==> src/rtl/pm_ctrl_pkg.sv <==
// Shared types and constants for the phase-monitor measurement sequencer.
package pm_ctrl_pkg;

    typedef enum logic [2:0] {
        S_IDLE,
        S_RST,
        S_WAIT,
        S_CAP1,
        S_CAP2,
        S_DONE
    } pm_state_t;

    // Extra accumulator bits so that 128 full-scale samples cannot overflow.
    localparam int PM_ACC_EXTRA = 7;
    localparam int PM_MAX_RETRY = 4;

endpackage

==> src/rtl/pm_ctrl_cnt.sv <==
// Loadable down-counter that times the RST and WAIT phases of a measurement.
module pm_ctrl_cnt #(
    parameter int W = 24
) (
    input  logic         clk,
    input  logic         rstb,
    input  logic         load,
    input  logic [W-1:0] load_val,
    input  logic         dec,
    output logic         zero
);

    logic [W-1:0] cnt;

    // NOTE: sequential state is written only with non-blocking assignments so
    // every flop samples the pre-edge values of its neighbours.
    always_ff @(posedge clk or negedge rstb) begin
        if (!rstb) begin
            cnt <= '0;
        end else if (load) begin
            cnt <= load_val;
        end else if (dec && cnt != '0) begin
            cnt <= cnt - 1'b1;
        end
    end

    assign zero = (cnt == '0);

endmodule

==> src/rtl/pm_ctrl.sv <==
// Sequences en_pm through reset/accumulate, captures pm_out with a stability
// check and averages 2^k measurements onto a valid/ready result port.
module pm_ctrl
    import pm_ctrl_pkg::*;
#(
    parameter int N_PM      = 20,
    parameter int N_WAIT    = 24,
    parameter int N_RST     = 8,
    parameter int MAX_RETRY = PM_MAX_RETRY
) (
    input  logic              clk,
    input  logic              rstb,
    input  logic              start,
    input  logic [N_RST-1:0]  cfg_rst_len,
    input  logic [N_WAIT-1:0] cfg_wait,
    input  logic [2:0]        cfg_avg_log2,
    output logic              en_pm,
    input  logic [N_PM-1:0]   pm_out,
    output logic              busy,
    output logic [N_PM-1:0]   result,
    output logic              result_valid,
    input  logic              result_ready,
    output logic              err_unstable
);

    localparam int ACC_W = N_PM + PM_ACC_EXTRA;
    localparam int RW    = $clog2(MAX_RETRY + 1);

    pm_state_t         state;
    logic [N_RST-1:0]  rst_len_q;
    logic [N_WAIT-1:0] wait_q;
    logic [2:0]        avg_q;
    logic [N_PM-1:0]   s0;
    logic [ACC_W-1:0]  acc;
    logic [7:0]        meas_cnt;
    logic [RW-1:0]     retry_cnt;

    logic              match, accept, last;
    logic [ACC_W-1:0]  acc_next;
    logic [7:0]        meas_next;
    logic [N_RST-1:0]  rst_src;
    logic              cnt_load, cnt_dec, cnt_zero;
    logic [N_WAIT-1:0] cnt_val;

    // pm_out is asynchronous: s0 is the CDC endpoint, and two equal samples
    // one cycle apart stand in for a synchronizer on a quasi-static bus.
    assign match     = (pm_out == s0);
    assign accept    = (state == S_CAP2) && (match || retry_cnt == RW'(MAX_RETRY));
    assign acc_next  = acc + ACC_W'(pm_out);
    assign meas_next = meas_cnt + 8'd1;
    assign last      = (meas_next == (8'd1 << avg_q));
    assign cnt_dec   = (state == S_RST) || (state == S_WAIT);

    // NOTE: every signal driven here gets a default first so no path can
    // leave it unassigned and infer a latch.
    always_comb begin
        rst_src  = (state == S_IDLE) ? cfg_rst_len : rst_len_q;
        cnt_load = 1'b0;
        cnt_val  = '0;
        if ((state == S_IDLE && start) || (accept && !last)) begin
            cnt_load = 1'b1;
            cnt_val  = (rst_src == '0) ? '0 : N_WAIT'(rst_src - 1'b1);
        end else if (state == S_RST && cnt_zero) begin
            cnt_load = 1'b1;
            cnt_val  = (wait_q == '0) ? '0 : wait_q - 1'b1;
        end
    end

    pm_ctrl_cnt #(.W(N_WAIT)) u_cnt (
        .clk      (clk),
        .rstb     (rstb),
        .load     (cnt_load),
        .load_val (cnt_val),
        .dec      (cnt_dec),
        .zero     (cnt_zero)
    );

    always_ff @(posedge clk or negedge rstb) begin
        if (!rstb) begin
            state        <= S_IDLE;
            rst_len_q    <= '0;
            wait_q       <= '0;
            avg_q        <= '0;
            s0           <= '0;
            acc          <= '0;
            meas_cnt     <= '0;
            retry_cnt    <= '0;
            en_pm        <= 1'b0;
            busy         <= 1'b0;
            result       <= '0;
            result_valid <= 1'b0;
            err_unstable <= 1'b0;
        end else begin
            case (state)
                S_IDLE: if (start) begin
                    rst_len_q    <= cfg_rst_len;
                    wait_q       <= cfg_wait;
                    avg_q        <= cfg_avg_log2;
                    acc          <= '0;
                    meas_cnt     <= '0;
                    retry_cnt    <= '0;
                    err_unstable <= 1'b0;
                    busy         <= 1'b1;
                    en_pm        <= 1'b0;
                    state        <= S_RST;
                end
                S_RST: if (cnt_zero) begin
                    en_pm <= 1'b1;
                    state <= S_WAIT;
                end
                S_WAIT: if (cnt_zero) state <= S_CAP1;
                S_CAP1: begin
                    s0    <= pm_out;
                    state <= S_CAP2;
                end
                S_CAP2: begin
                    if (accept) begin
                        if (!match) err_unstable <= 1'b1;
                        acc       <= acc_next;
                        meas_cnt  <= meas_next;
                        retry_cnt <= '0;
                        if (last) begin
                            result       <= N_PM'(acc_next >> avg_q);
                            result_valid <= 1'b1;
                            state        <= S_DONE;
                        end else begin
                            en_pm <= 1'b0;
                            state <= S_RST;
                        end
                    end else begin
                        retry_cnt <= retry_cnt + 1'b1;
                        state     <= S_CAP1;
                    end
                end
                S_DONE: if (result_ready) begin
                    result_valid <= 1'b0;
                    busy         <= 1'b0;
                    en_pm        <= 1'b0;
                    state        <= S_IDLE;
                end
                default: state <= S_IDLE;
            endcase
        end
    end

endmodule

==> config.mk <==
export PLATFORM = asap7
export DESIGN_NAME = pm_ctrl
export DESIGN_NICKNAME = d
export VERILOG_FILES = /design/src/rtl/pm_ctrl_pkg.sv /design/src/rtl/pm_ctrl_cnt.sv /design/src/rtl/pm_ctrl.sv
export SDC_FILE = /design/constraint.sdc
export NUM_CORES = 1
export LEC_CHECK = 0
export BUFFER_PORTS_ARGS = -buffer_cell BUFx3_ASAP7_75t_R
export CORE_MARGIN = 1
export CORE_UTILIZATION = 60
export CORNER = BC
export CTS_BUF_LIST = BUFx8_ASAP7_75t_R BUFx16f_ASAP7_75t_R
export CTS_CLUSTER_SIZE = 10
export DETAILED_ROUTE_END_ITERATION = 8
export PLACE_DENSITY = 0.86
export RECOVER_POWER = 25
export SLEW_MARGIN = 20
export SYNTH_ARGS = -nofsm -noshare
export SYNTH_HDL_FRONTEND = slang
export SYNTH_HIERARCHICAL = 1
export SYNTH_MINIMUM_KEEP_SIZE = 0
export SYNTH_SLANG_ARGS = --single-unit
export TNS_END_PERCENT = 10
==> constraint.sdc <==
# times in ps, capacitances in fF
create_clock -name clk -period 510 [get_ports clk]
set_input_delay 25.5 -clock clk [delete_from_list [all_inputs] [get_ports clk]]
set_output_delay 25.5 -clock clk [all_outputs]
set_load 10 [all_outputs]
Word level (Yosys, flattened, before mapping):

Cells that the tools add are included.

* reduce and logical (&&, ||, !) cells: 28
* muxes and demuxes: 39
* $add $sub $neg: 6
* shift-type cells: 2
* eq/ne operators: 16

Operator list (count)
* 24-bit two-way mux: 6
* 27-bit two-way mux: 2
* 27-bit case mux with 2 select lines: 1
* 24-bit zero test: 2
* 24-bit by 1-bit subtractor with 24-bit output (second input constant): 2
* 27-bit by 20-bit adder with 27-bit output: 1
* 27-bit by 3-bit >> shifter with 20-bit output: 1
* 3-bit two-way mux: 8
* 8-bit two-way mux: 3
* 24-bit nonzero test: 1
* 20-bit == test: 1
* 3-bit case mux with 6 select lines: 1
* 2-bit inequality test (second input constant): 8
* 8-bit case mux with 2 select lines: 1
* 1-bit two-way mux: 12
* 4-bit AND reduction: 3
* 3-bit == test (second input constant): 3
* 3-bit AND reduction: 3
* 8-bit by 1-bit subtractor with 9-bit output (second input constant): 1
* 8-bit by 1-bit adder with 8-bit output (second input constant): 1
* 8-bit == test: 1
* 8-bit zero test: 1
* 2-bit nonzero test: 4
* 1-bit by 3-bit << shifter with 8-bit output (first input constant): 1
* 13 further kinds: 23

* register bits: 144
* logic and storage cells: 105
* output and inout bits: 24
* input port bits: 59

Longest topological paths before layout:

Gate-level depths: netlist of run 1.

* depth in word-level cells: 7
* mapped depth: 17
* gate-level depth less buffers: 14

By module:

The synthesis of run 1 kept the hierarchy.

Modules (own cells, without submodules)
* pm_ctrl: times used 1, cells an instance 1081, seq. area each 45.490 µm², area an instance 144.138 µm²
* pm_ctrl_cnt: times used 1, cells an instance 187, seq. area each 9.098 µm², area an instance 26.244 µm²

Worst setup path before layout of run 1:

OpenSTA, ideal clock, no wires.

* path kind: reg2reg
* from: register meas_cnt[2]
* to: register u_cnt.cnt[11]
* clock period less this slack: 379.2 ps
* stages on the path, launching flop included: 17
* path slack: 130.8 ps
* setup time: 5.9 ps
* arrival time: 373.3 ps
* required time: 504.1 ps
* buffers on the path: 2
* cells stage by stage: DFFASRHQNx1 > OR5x1 > BUFx3 > NOR2x1 > AND2x2 > XNOR2x2 > XOR2x1 > AND4x2 > OR2x2 > NAND2x1 > OR2x2 > BUFx2 > INVx1 > AND4x1 > AOI21x1 > AO21x1 > OA211x2

* cells in the longest elaborated chain, start to end: 7
* elaborated cells between the ends (all ways): 9
* classes of those cells: add/sub (1); eq/ne (1); mux (3); reduce/logical (4)

RTL lines
* start: declaration: RTL line pm_ctrl.sv:35 `logic [7:0] meas_cnt;`
* start signal: assignment: RTL line pm_ctrl.sv:120 `meas_cnt <= meas_next;`
* 8-bit by 1-bit adder with 8-bit output (*): RTL line pm_ctrl.sv:50 `assign meas_next = meas_cnt + 8'd1;`
* 8-bit == test (*): RTL line pm_ctrl.sv:51 `assign last = (meas_next == (8'd1 << avg_q));`
* 1-bit zero test (*): RTL line pm_ctrl.sv:60 `if ((state == S_IDLE && start) || (accept && !last)) begin`
* 1-bit logical AND (*): RTL line pm_ctrl.sv:60
* 1-bit logical OR (*): RTL line pm_ctrl.sv:60
* 1-bit two-way mux (*): RTL line pm_ctrl.sv:60
* via cnt_load: RTL line pm_ctrl.sv:42 `logic cnt_load, cnt_dec, cnt_zero;`
* 24-bit two-way mux / 2-bit nonzero test (equally long branches)
* end signal: assignment: RTL line pm_ctrl_cnt.sv:21 `cnt <= load_val;`
* end signal: assignment: RTL line pm_ctrl_cnt.sv:23 `cnt <= cnt - 1'b1;`
* end: declaration: RTL line pm_ctrl_cnt.sv:13 `logic [W-1:0] cnt;`

Mark *: on every way through the listed nets, which the timed path passes. The rest lies on a longest branch.
A chain may end at the register's enable or synchronous reset.

Worst setup path in the final report of run 1:

* from: register avg_q[1]
* to: register u_cnt.cnt[11]

* cells in the longest elaborated chain, start to end: 7
* elaborated cells between the ends (all ways): 9
* classes of those cells: eq/ne (1); shift (1); mux (3); reduce/logical (4)

RTL lines
* start: declaration: RTL line pm_ctrl.sv:32 `logic [2:0] avg_q;`
* start signal: assignment: RTL line pm_ctrl.sv:98 `avg_q <= cfg_avg_log2;`
* 1-bit by 3-bit << shifter with 8-bit output (*): RTL line pm_ctrl.sv:51
* 8-bit == test (*): RTL line pm_ctrl.sv:51
* 1-bit zero test (*): RTL line pm_ctrl.sv:60
* 1-bit logical AND (*): RTL line pm_ctrl.sv:60
* 1-bit logical OR (*): RTL line pm_ctrl.sv:60
* 1-bit two-way mux (*): RTL line pm_ctrl.sv:60
* via cnt_load: RTL line pm_ctrl.sv:42
* 24-bit two-way mux / 2-bit nonzero test (equally long branches)

Marks and branches as above.

==> impl_metrics.ini, run 1 <==
[detailed_routing]
wl_per_cell_um = 2.23
drt_iter0_markers = 452
num_vias = 13717
antenna_left = 0
drc = 0
viasPerCell = 8.01
wl_um = 3810
dr.pass1.iters = 4

[clock_tree]
numClockSinks = 144
clkLatencyLatePin_ps = 63
cts_tree = done
cts-resized-gates = 0
root_buffer = BUFx8
path_clk_slew_ps = 11
cts_made_buffers = 17
clock_path_buffers = 2
h-tree-depth = 4

[yosys]
yosysWarnings = 33
synth_cell_types = 48
synth_seq_area_share_pct = 32.0
syn_avg_cell_area_um2 = 0.134
synth_seq_cells = 144
syn_area_um2 = 170
synth-main-ff-cell = DFFASRHQNx1
syn_inst = 1268
async_flop_share_pct = 100

[setup_path]
crit_chain = INVx1, AO21x1, AO32x1, AO32x1, OA211x2, AND4x2, OR2x2, NAND2x1, OR2x2, BUFx3, NOR2x1, AOI21x1, AO21x1, OA211x2
crit_path_top_delay_cell = DFFASRHQNx1
slowest_delay_ps = 79
r2r_slack_ps = 74
path_class = reg2reg
path_max_fanout = 34
cp_num_buf_inv = 2
critical_path_required_ps = 554
crit_path_start_kind = register
cp-end-kind = register
cp.arrival_ps = 481
cp_top_family = compound AO/OA/AOI/OAI gates

[placement]
dp_hpwl_um = 2720
place_congestion = 0.626
port_buffers = 82

[global_routing]
grt_max_degree = 84
grt-ovfl-total = 0
grt_first_pass_wirelength_um = 6070
first_global_vias = 12056
grt_usage_pct = 12.9

[timing]
setup_viol = 0
slew_headroom_pct = 8.96
tightest_slew_ps = 291
hold_violations = 0
slew_viol_final = 0
min_period_over_period_pct = 85.5
rsz0062_at_grt = false
timing.final.crit_period_ps = 436
finalSetupTns_ps = 0
max_freq_ghz = 2.29
clock_skew_ps = 8.03

[power]
totalPowerFinal_mw = 2.95
power_density_mw_per_mm2 = 14800
peakVddDrop_uv = 6900
p_leak_nw = 116

[floorplanning]
die_x_um = 18.9
core-area_um2 = 281
die_h_um = 18.9
die-area_um2 = 355
fp-row-count = 62
io_pins = 83
initial_core_util_pct = 60.6

[finish]
num_antenna_cells = 0
nets = 1635
layout-drive-gt1-share_pct = 34.8
synthToLayoutAreaGrowth_pct = 16.6
final_cell_mix = DFFASRHQNx1, TIEHIx1, AO21x1, BUFx2

[run]
cap_violations = 0

[min_path]
worstHoldPathType = in2reg

[outcome]
status = complete, no violations
[synthesized netlist by cell type (3+ instances only)]
library cell  count  area share (%)
BUFx3             7            0.36
NAND2x1          63             3.2
AND2x2           79             4.1
XNOR2x2          67             6.3
AO211x2           3            0.41
DFFASRHQNx1     144              32
AO32x1           20             1.4
AO31x2            6            0.82
INVx1            93             2.4
OA22x2            4            0.34
OAI21x1          25             1.7
AND5x1           10            0.68
AND3x1           61             3.1
OA31x2            6            0.77
AND4x1           29             1.7
XOR2x2           12             1.1
BUFx2            52             2.2
OAI22x1          18             1.5
AO21x1          138             7.1
AO221x1           8            0.68
AOI211x1         17             1.7
BUFx4f            3            0.21
AOI221x1          9             1.1
OR4x1            25             1.5
MAJx2             5            0.39
AOI22x1           7            0.60
AOI21x1          38             2.6
OA211x2          32             2.2
AO22x1           30             2.3
OR3x1            37             1.9
BUFx6f            8            0.68
NAND3x1          10            0.94
OR5x1             9            0.62
NOR3x1            7            0.66
OR2x2            40             2.1
AO222x2           3            0.31
NOR2x1           88             4.5
OA21x2           40             2.4
[per-stage QoR]
stage / hold WS (ps) / setup WS, ps / util [%] / instances / cell area, µm²
after CTS: 0.341 / 81.1 / 70.7 / 1712 / 199
final: 0.791 / 73.7 / 70.7 / 1712 / 199
after global routing: 0.101 / 66.9 / 70.7 / 1712 / 199
after floorplan: 8.60 / 131 / - / 1410 / 177
after detailed placement: 38.9 / 85.4 / 65.0 / 1560 / 183
after global placement: 38.3 / 89.1 / 65.0 / 1560 / 183
[registers in the layout, summed over array words and instances, names as in the netlist, 8 cells and up]
name,cells
acc,27
meas_cnt,8
result,20
rst_len_q,8
s0,20
u_cnt/cnt,24
wait_q,24
[per-layer routing]
metal / vias up / global-route usage [%] / wire [µm]
M1: 5020 / - / -
M2: 7410 / 32.1 / 1310
M3: 1192 / 25.3 / 1860
M4: 89 / 3.02 / 561
M5: 4 / 2.55 / 77
M6: 2 / 0 / 3
M7: - / 0 / 0
[layout make-up]
class                           count  area, µm²
Multi-Input combinational cell    957        106
Clock inverter                     14       1.72
Tie cell                          144       6.30
Tap cell                          124       3.62
Clock buffer                       18       5.48
Sequential cell                   144       54.6
Timing Repair Buffer              217       17.3
Inverter                           94       4.13
Fill cell                        1304       82.5
[final timing paths]
| kind | from | endpoint | cells after the start |
|---|---|---|---|
| worst max-delay path | avg_q[1]$_DFFE_PN0P_ | u_cnt/cnt[11]$_DFFE_PN0P_ | 14 |
| worst min-delay path | cfg_wait[20] | wait_q[20]$_DFFE_PN0P_ | 4 |
| worst max register to register | avg_q[1]$_DFFE_PN0P_ | u_cnt/cnt[11]$_DFFE_PN0P_ | 14 |
| worst min register to register | result[6]$_DFFE_PN0P_ | result[6]$_DFFE_PN0P_ | 1 |
| max in group asynchronous | rstb | rst_len_q[7]$_DFFE_PN0P_ | 4 |
| min in group asynchronous | rstb | acc[22]$_DFFE_PN0P_ | 3 |
[timing repair]
item,in CTS,in global routing
endpoints found under the hold margin,107,0
hold buffers,120,0
setup buffers,0,0
[worst reg2reg max path, stage by stage (launching register included)]
cell         delay [ps]
DFFASRHQNx1          79
INVx1                41
AO21x1               25
AO32x1               21
AO32x1               25
OA211x2              28
AND4x2               22
OR2x2                23
NAND2x1              15
OR2x2                19
BUFx3                30
NOR2x1               36
AOI21x1              22
AO21x1               16
OA211x2              19
[report_power, final]
group	internal (mW)	leakage [nW]	total, mW	switching, mW
logic	0.800	92.9	1.63	0.830
clock network	0.326	6.50	0.545	0.219
registers	0.567	16.2	0.772	0.205
total	1.69	116	2.95	1.25
[logic make-up after synthesis]
kind of cell             count (synthesis)  synth area share [%]
AND/OR/NAND/NOR                        465                  25.7
AO/OA/AOI/OAI                          404                  28.0
buffers and inverters                  165                  5.96
flip-flops                             144                  32.0
XOR/XNOR                                82                  7.74
adder cells (fa/ha/maj)                  6                 0.505
other                                    2                0.0513
Power figures use the tool's default switching activity.
==> run 2, diff against run 1 <==
--- a/config.mk
+++ b/config.mk
@@ -13,7 +13,6 @@
 export CTS_CLUSTER_SIZE = 10
 export DETAILED_ROUTE_END_ITERATION = 8
 export PLACE_DENSITY = 0.86
-export RECOVER_POWER = 25
 export SLEW_MARGIN = 20
 export SYNTH_ARGS = -nofsm -noshare
 export SYNTH_HDL_FRONTEND = slang
==> impl_metrics.ini, run 2 (same netlist as run 1, synthesis figures left out) <==
[outcome]
status = complete, no violations

[power]
pwr-share-clk_pct = 18.5
power_density_mw_per_mm2 = 14800
power_frac_comb_pct = 55.3
p_leak_nw = 116
p_sw_share_pct = 42.6
p_sw_mw = 1.25
intPower_mw = 1.69
power_frac_seq_pct = 26.2
peakVddDrop_uv = 6900

[detailed_routing]
dr.pass1.iters = 4
m2Wirelength_um = 1310
viasPerCell = 8.01
wl_um = 3810
wl_per_cell_um = 2.23
num_vias = 13717
antenna_left = 0
drc = 0
drt_iter0_markers = 452
wl_m3_um = 1860
wl_m4_um = 561

[min_path]
hold_end = wait_q[20]$_DFFE_PN0P_
worstHoldPathType = in2reg
hold_depth = 4
min_from = cfg_wait[20]

[finish]
largest_register = acc
largest_reg_flops = 27
fin_cells = 1712
num_antenna_cells = 0
reg_top3 = acc x27, u_cnt/cnt x24, wait_q x24
seqCellArea_um2 = 54.6
fillers = 1304
nets = 1635
multi_input_area_um2 = 106
final_cell_mix = DFFASRHQNx1, TIEHIx1, AO21x1, BUFx2, BUFx3
layout-drive-gt1-share_pct = 34.8
synthToLayoutAreaGrowth_pct = 16.6
final_util_pct = 70.7

[placement]
dp.cells = 1560
dp_hpwl_um = 2720
place_congestion = 0.626
port_buffers = 82

[setup_path]
reg2reg_to = u_cnt/cnt[11]$_DFFE_PN0P_
path_max_fanout = 34
cp-end-kind = register
r2r_start = avg_q[1]$_DFFE_PN0P_
slowest_delay_ps = 79
crit_chain = INVx1, AO21x1, AO32x1, AO32x1, OA211x2, AND4x2, OR2x2, NAND2x1, OR2x2, BUFx3, NOR2x1, AOI21x1, AO21x1, OA211x2
path_class = reg2reg
r2r_cells = 14
r2r_slack_ps = 74
critical_path_required_ps = 554
crit_path_top_delay_cell = DFFASRHQNx1
crit_path_start_kind = register
cp.arrival_ps = 481

[timing]
hold_violations = 0
timing.final.crit_period_ps = 436
max_freq_ghz = 2.29
min_period_over_period_pct = 85.5
clock_skew_ps = 8.03
whs_ps = 0.791
slew_headroom_pct = 43.4
finalSetupTns_ps = 0
tightest_slew_ps = 181
setup_viol = 0
slew_viol_final = 0
rsz0062_at_grt = false

[clock_tree]
clock_path_buffers = 2
root_buffer = BUFx8
cts_tree = done
cts-resized-gates = 0
hold_buffers = 120
post-cts-setup-buffers = 0
cts_made_buffers = 17
path_clk_slew_ps = 11
numClockSinks = 144
h-tree-depth = 4
clkLatencyLatePin_ps = 63

[global_routing]
grt_first_pass_wirelength_um = 6070
grt_max_degree = 84
first_global_vias = 12056
grt-ovfl-total = 0
grt_usage_pct = 12.9

[floorplanning]
die-area_um2 = 355
die_h_um = 18.9
core-area_um2 = 281
fp-row-count = 62
die_x_um = 18.9
io_pins = 83
initial_core_util_pct = 60.6

[run]
cap_violations = 0
-- run 2: cell types whose count changed in the layout (fill, tap and decap cells not counted) --
cell    before  now
BUFx6f       1    2
BUFx2      122  120
BUFx3       94   95
-- run 2: worst max-delay path by stage --
stage / from / end / slack (ps) / cells past startpoint
finish: avg_q[1]$_DFFE_PN0P_ / u_cnt/cnt[11]$_DFFE_PN0P_ / 74 / 14
global route: avg_q[1]$_DFFE_PN0P_ / u_cnt/cnt[14]$_DFFE_PN0P_ / 67 / 15
CTS: avg_q[1]$_DFFE_PN0P_ / u_cnt/cnt[11]$_DFFE_PN0P_ / 81 / 14
detailed placement: avg_q[1]$_DFFE_PN0P_ / u_cnt/cnt[11]$_DFFE_PN0P_ / 85 / 14
global placement: avg_q[1]$_DFFE_PN0P_ / u_cnt/cnt[11]$_DFFE_PN0P_ / 89 / 14
floorplan: meas_cnt[2]$_DFFE_PN0P_ / u_cnt/cnt[11]$_DFFE_PN0P_ / 131 / 16
-- run 2: final cells by class --
class,count,area share [%]
repair buffers,217,8.73
flip-flops and latches,144,27.5
tie cells,144,3.17
inverters,94,2.08
clock buffers,18,2.76
clock inverters,14,0.866
well taps,124,1.82
multi-input cells,957,53.1
-- run 2: power groups by stage --
| stage | clock network, mW | logic [mW] | registers (mW) |
|---|---|---|---|
| floorplan | 0 | 1.47 | 0.718 |
| global placement | 0 | 1.55 | 0.769 |
| detailed placement | 0 | 1.57 | 0.772 |
| CTS | 0.547 | 1.61 | 0.767 |
| global route | 0.559 | 1.68 | 0.780 |
| finish | 0.545 | 1.63 | 0.771 |
-- run 2: metal layers --
layer,GRT usage (%),part of all wire (%),up-vias
M6,0,0.079,2
M4,3.02,15,89
M1,-,-,5020
M7,0,0,-
M3,25.3,49,1192
M5,2.55,2.0,4
M2,32.1,34,7410
-- run 2: critical path, delay by kind of cell, from the launching register on --
family / cells / cell delay, ps
AO/OA/AOI/OAI: 7 / 155
buffers and inverters: 2 / 70
flip-flops: 1 / 79
AND/OR/NAND/NOR: 5 / 103
-- run 2: metrics by stage --
| stage | cell area, µm² | worst slack [ps] | power, mW |
|---|---|---|---|
| after global routing | 199 | 66.9 | 3.02 |
| final | 199 | 73.7 | 2.95 |
| after global placement | 183 | 89.1 | 2.32 |
| after detailed placement | 183 | 85.4 | 2.35 |
| after CTS | 199 | 81.1 | 2.92 |
| after floorplan | 177 | 131 | 2.19 |
==> run 3, diff against run 2 <==
--- a/config.mk
+++ b/config.mk
@@ -5,6 +5,7 @@
 export SDC_FILE = /design/constraint.sdc
 export NUM_CORES = 1
 export LEC_CHECK = 0
+export ABC_AREA = 1
 export BUFFER_PORTS_ARGS = -buffer_cell BUFx3_ASAP7_75t_R
 export CORE_MARGIN = 1
 export CORE_UTILIZATION = 60
==> impl_metrics.ini, run 3 <==
[setup_path]
critical_path_required_ps = 556
crit_path_top_delay_cell = NOR2x2
r2r_start = state[2]$_DFFE_PN0P_
path_class = reg2reg
crit_path_start_kind = register
path_max_fanout = 31
r2r_slack_ps = 46
r2r_cells = 13
cp-end-kind = register
slowest_delay_ps = 57
reg2reg_to = u_cnt/cnt[7]$_DFFE_PN0P_
cp_top_family = simple AND/OR/NAND/NOR gates
cp.arrival_ps = 510
cp_num_buf_inv = 3
crit_chain = INVx1, AND3x1, AND4x1, NAND2x1, NOR2x1, NOR2x2, INVx3, OAI21x1, OA21x2, NAND2x1, NOR2x2, INVx2, OA21x2

[global_routing]
grt_use_m3_pct = 29.8
grt_first_pass_wirelength_um = 6080
grt_use_m2_pct = 25.9
grt_util_m4_pct = 2.36
grt-ovfl-total = 0
grt_usage_pct = 12.6
busiest_layer = M3
grt_max_degree = 64
first_global_vias = 12667

[timing]
timing.final.crit_period_ps = 464
tightest_slew_ps = 184
hold_violations = 0
slew_viol_final = 0
finalSetupTns_ps = 0
min_period_over_period_pct = 91.0
slew_headroom_pct = 42.4
max_freq_ghz = 2.16
setup_viol = 0
clock_skew_ps = 5.61
rsz0062_at_grt = false

[yosys]
yosysWarnings = 33
synth_seq_area_share_pct = 30.2
synth-main-ff-cell = DFFASRHQNx1
synth_area_leader_cell = DFFASRHQNx1
synth_top_area_share_pct = 30.2
synth_most_common_cell = NAND2x1
syn_inst = 1441
synth_cell_types = 45
synth_seq_cells = 144
synthTopCellsByCount = NAND2x1, INVx1, NOR2x1
synth.area.top_cells = DFFASRHQNx1, NAND2x1, AOI21x1
async_flop_share_pct = 100
syn_avg_cell_area_um2 = 0.125
syn_area_um2 = 181

[floorplanning]
fp-row-count = 63
die_h_um = 19.4
die-area_um2 = 375
die_x_um = 19.4
initial_core_util_pct = 61.5
core-area_um2 = 294
io_pins = 83

[power]
pwr-share-clk_pct = 18.5
intPower_mw = 1.56
p_sw_share_pct = 45.9
p_sw_mw = 1.33
power_density_mw_per_mm2 = 13800
power_frac_comb_pct = 57.2
p_leak_nw = 122
power_frac_seq_pct = 24.3
peakVddDrop_uv = 7120

[detailed_routing]
viasPerCell = 7.00
wl_per_cell_um = 1.98
wl_um = 3770
drc = 0
antenna_left = 0
num_vias = 13280
drt_iter0_markers = 224
dr.pass1.iters = 3

[finish]
nets = 1819
reg_top3 = acc x27, u_cnt/cnt x24, wait_q x24
synthToLayoutAreaGrowth_pct = 15.7
num_antenna_cells = 0
final_common_cell = NAND2x1
layout-drive-gt1-share_pct = 29.2
largest_reg_flops = 27
largest_register = acc
final_util_pct = 71.1
final_cell_mix = NAND2x1, INVx1, NOR2x1, DFFASRHQNx1, TIEHIx1

[clock_tree]
numClockSinks = 144
h-tree-depth = 4
path_clk_slew_ps = 11
root_buffer = BUFx8
clkLatencyLatePin_ps = 61
cts_tree = done
clock_path_buffers = 2
cts_made_buffers = 17

[run]
cap_violations = 0

[outcome]
status = complete, no violations

[min_path]
hold_end = wait_q[18]$_DFFE_PN0P_
hold_depth = 4
worstHoldPathType = in2reg
min_from = cfg_wait[18]

[placement]
place_congestion = 0.585
dp_hpwl_um = 2810
port_buffers = 82
## run 3: changes by cell type in the layout (fill, tap and decap cells not counted), sizes merged, moves of 27 or more
cell   change
NAND2    +155
AOI21     +87
XNOR2     -37
AND3      -31
NOR2      +86
OAI21     +99
XOR2      +42
OA211     -30
AO21      -59
INV       +88
OR3       -37
OR2       -27
## run 3: logic make-up (layout without fill, tap and decap cells)
group,count (synthesis),after routing,share of synthesized area (%)
compound gates,426,426,26.3
other cells,2,144,0.0484
buf+inv,243,432,7.54
fa+ha+maj,2,2,0.186
simple gates,537,537,28.0
xor+xnor,87,87,7.76
flops,144,144,30.2
## run 3: layout make-up
class	count	area, µm²
clock buffers	20	5.83
well taps	126	3.67
clock inverters	12	0.816
multi-input cells	1052	112
tie cells	144	6.30
inverters	182	8.14
repair buffers	218	17.2
fillers	1383	84.9
flip-flops and latches	144	54.6
## run 3: tightest hold or removal path, cell delays in order
cell and delay [ps]:
BUFx2 11, BUFx3 11, BUFx2 12, AO21x1 15
## run 3: per-stage QoR
step                hold WS, ps  power [mW]  setup WS (ps)  std cells  instance area (µm²)
floorplan                  8.60        2.18            161       1583                  187
finish                     1.64        2.89           46.1       1898                  209
global route              0.396        2.98           33.7       1898                  209
detailed placement         38.3        2.30           57.9       1741                  193
CTS                      0.0338        2.88           53.1       1897                  209
global placement           38.1        2.28           67.2       1741                  193
## run 3: how the worst max path moves through the flow
stage,startpoint,end,slack (ps),cells past startpoint
after floorplan,meas_cnt[0]$_DFFE_PN0P_,u_cnt/cnt[14]$_DFFE_PN0P_,161,16
after global placement,state[2]$_DFFE_PN0P_,u_cnt/cnt[7]$_DFFE_PN0P_,67,13
after detailed placement,state[2]$_DFFE_PN0P_,u_cnt/cnt[7]$_DFFE_PN0P_,58,13
after CTS,state[2]$_DFFE_PN0P_,u_cnt/cnt[7]$_DFFE_PN0P_,53,13
after global routing,state[2]$_DFFE_PN0P_,u_cnt/cnt[7]$_DFFE_PN0P_,34,13
final,state[2]$_DFFE_PN0P_,u_cnt/cnt[7]$_DFFE_PN0P_,46,13
## run 3: repair_timing
item | in CTS | in global routing
endpoints found under the hold margin | 99 | 4
hold buffers | 124 | 1
setup buffers | 0 | 0
resized for setup | 0 | 0
## run 3: metal layers
metal	part of all wire (%)	wire length, µm
M2	33	1240
M3	57	2130
M4	7.8	293
M5	2.7	103
M6	0	0
M7	0	0
## run 3: power groups by stage
stage	sequential, mW	combinational [mW]	clock, mW
global route	0.710	1.72	0.550
global placement	0.702	1.57	0
detailed placement	0.705	1.60	0
floorplan	0.683	1.49	0
CTS	0.700	1.64	0.538
finish	0.703	1.65	0.536
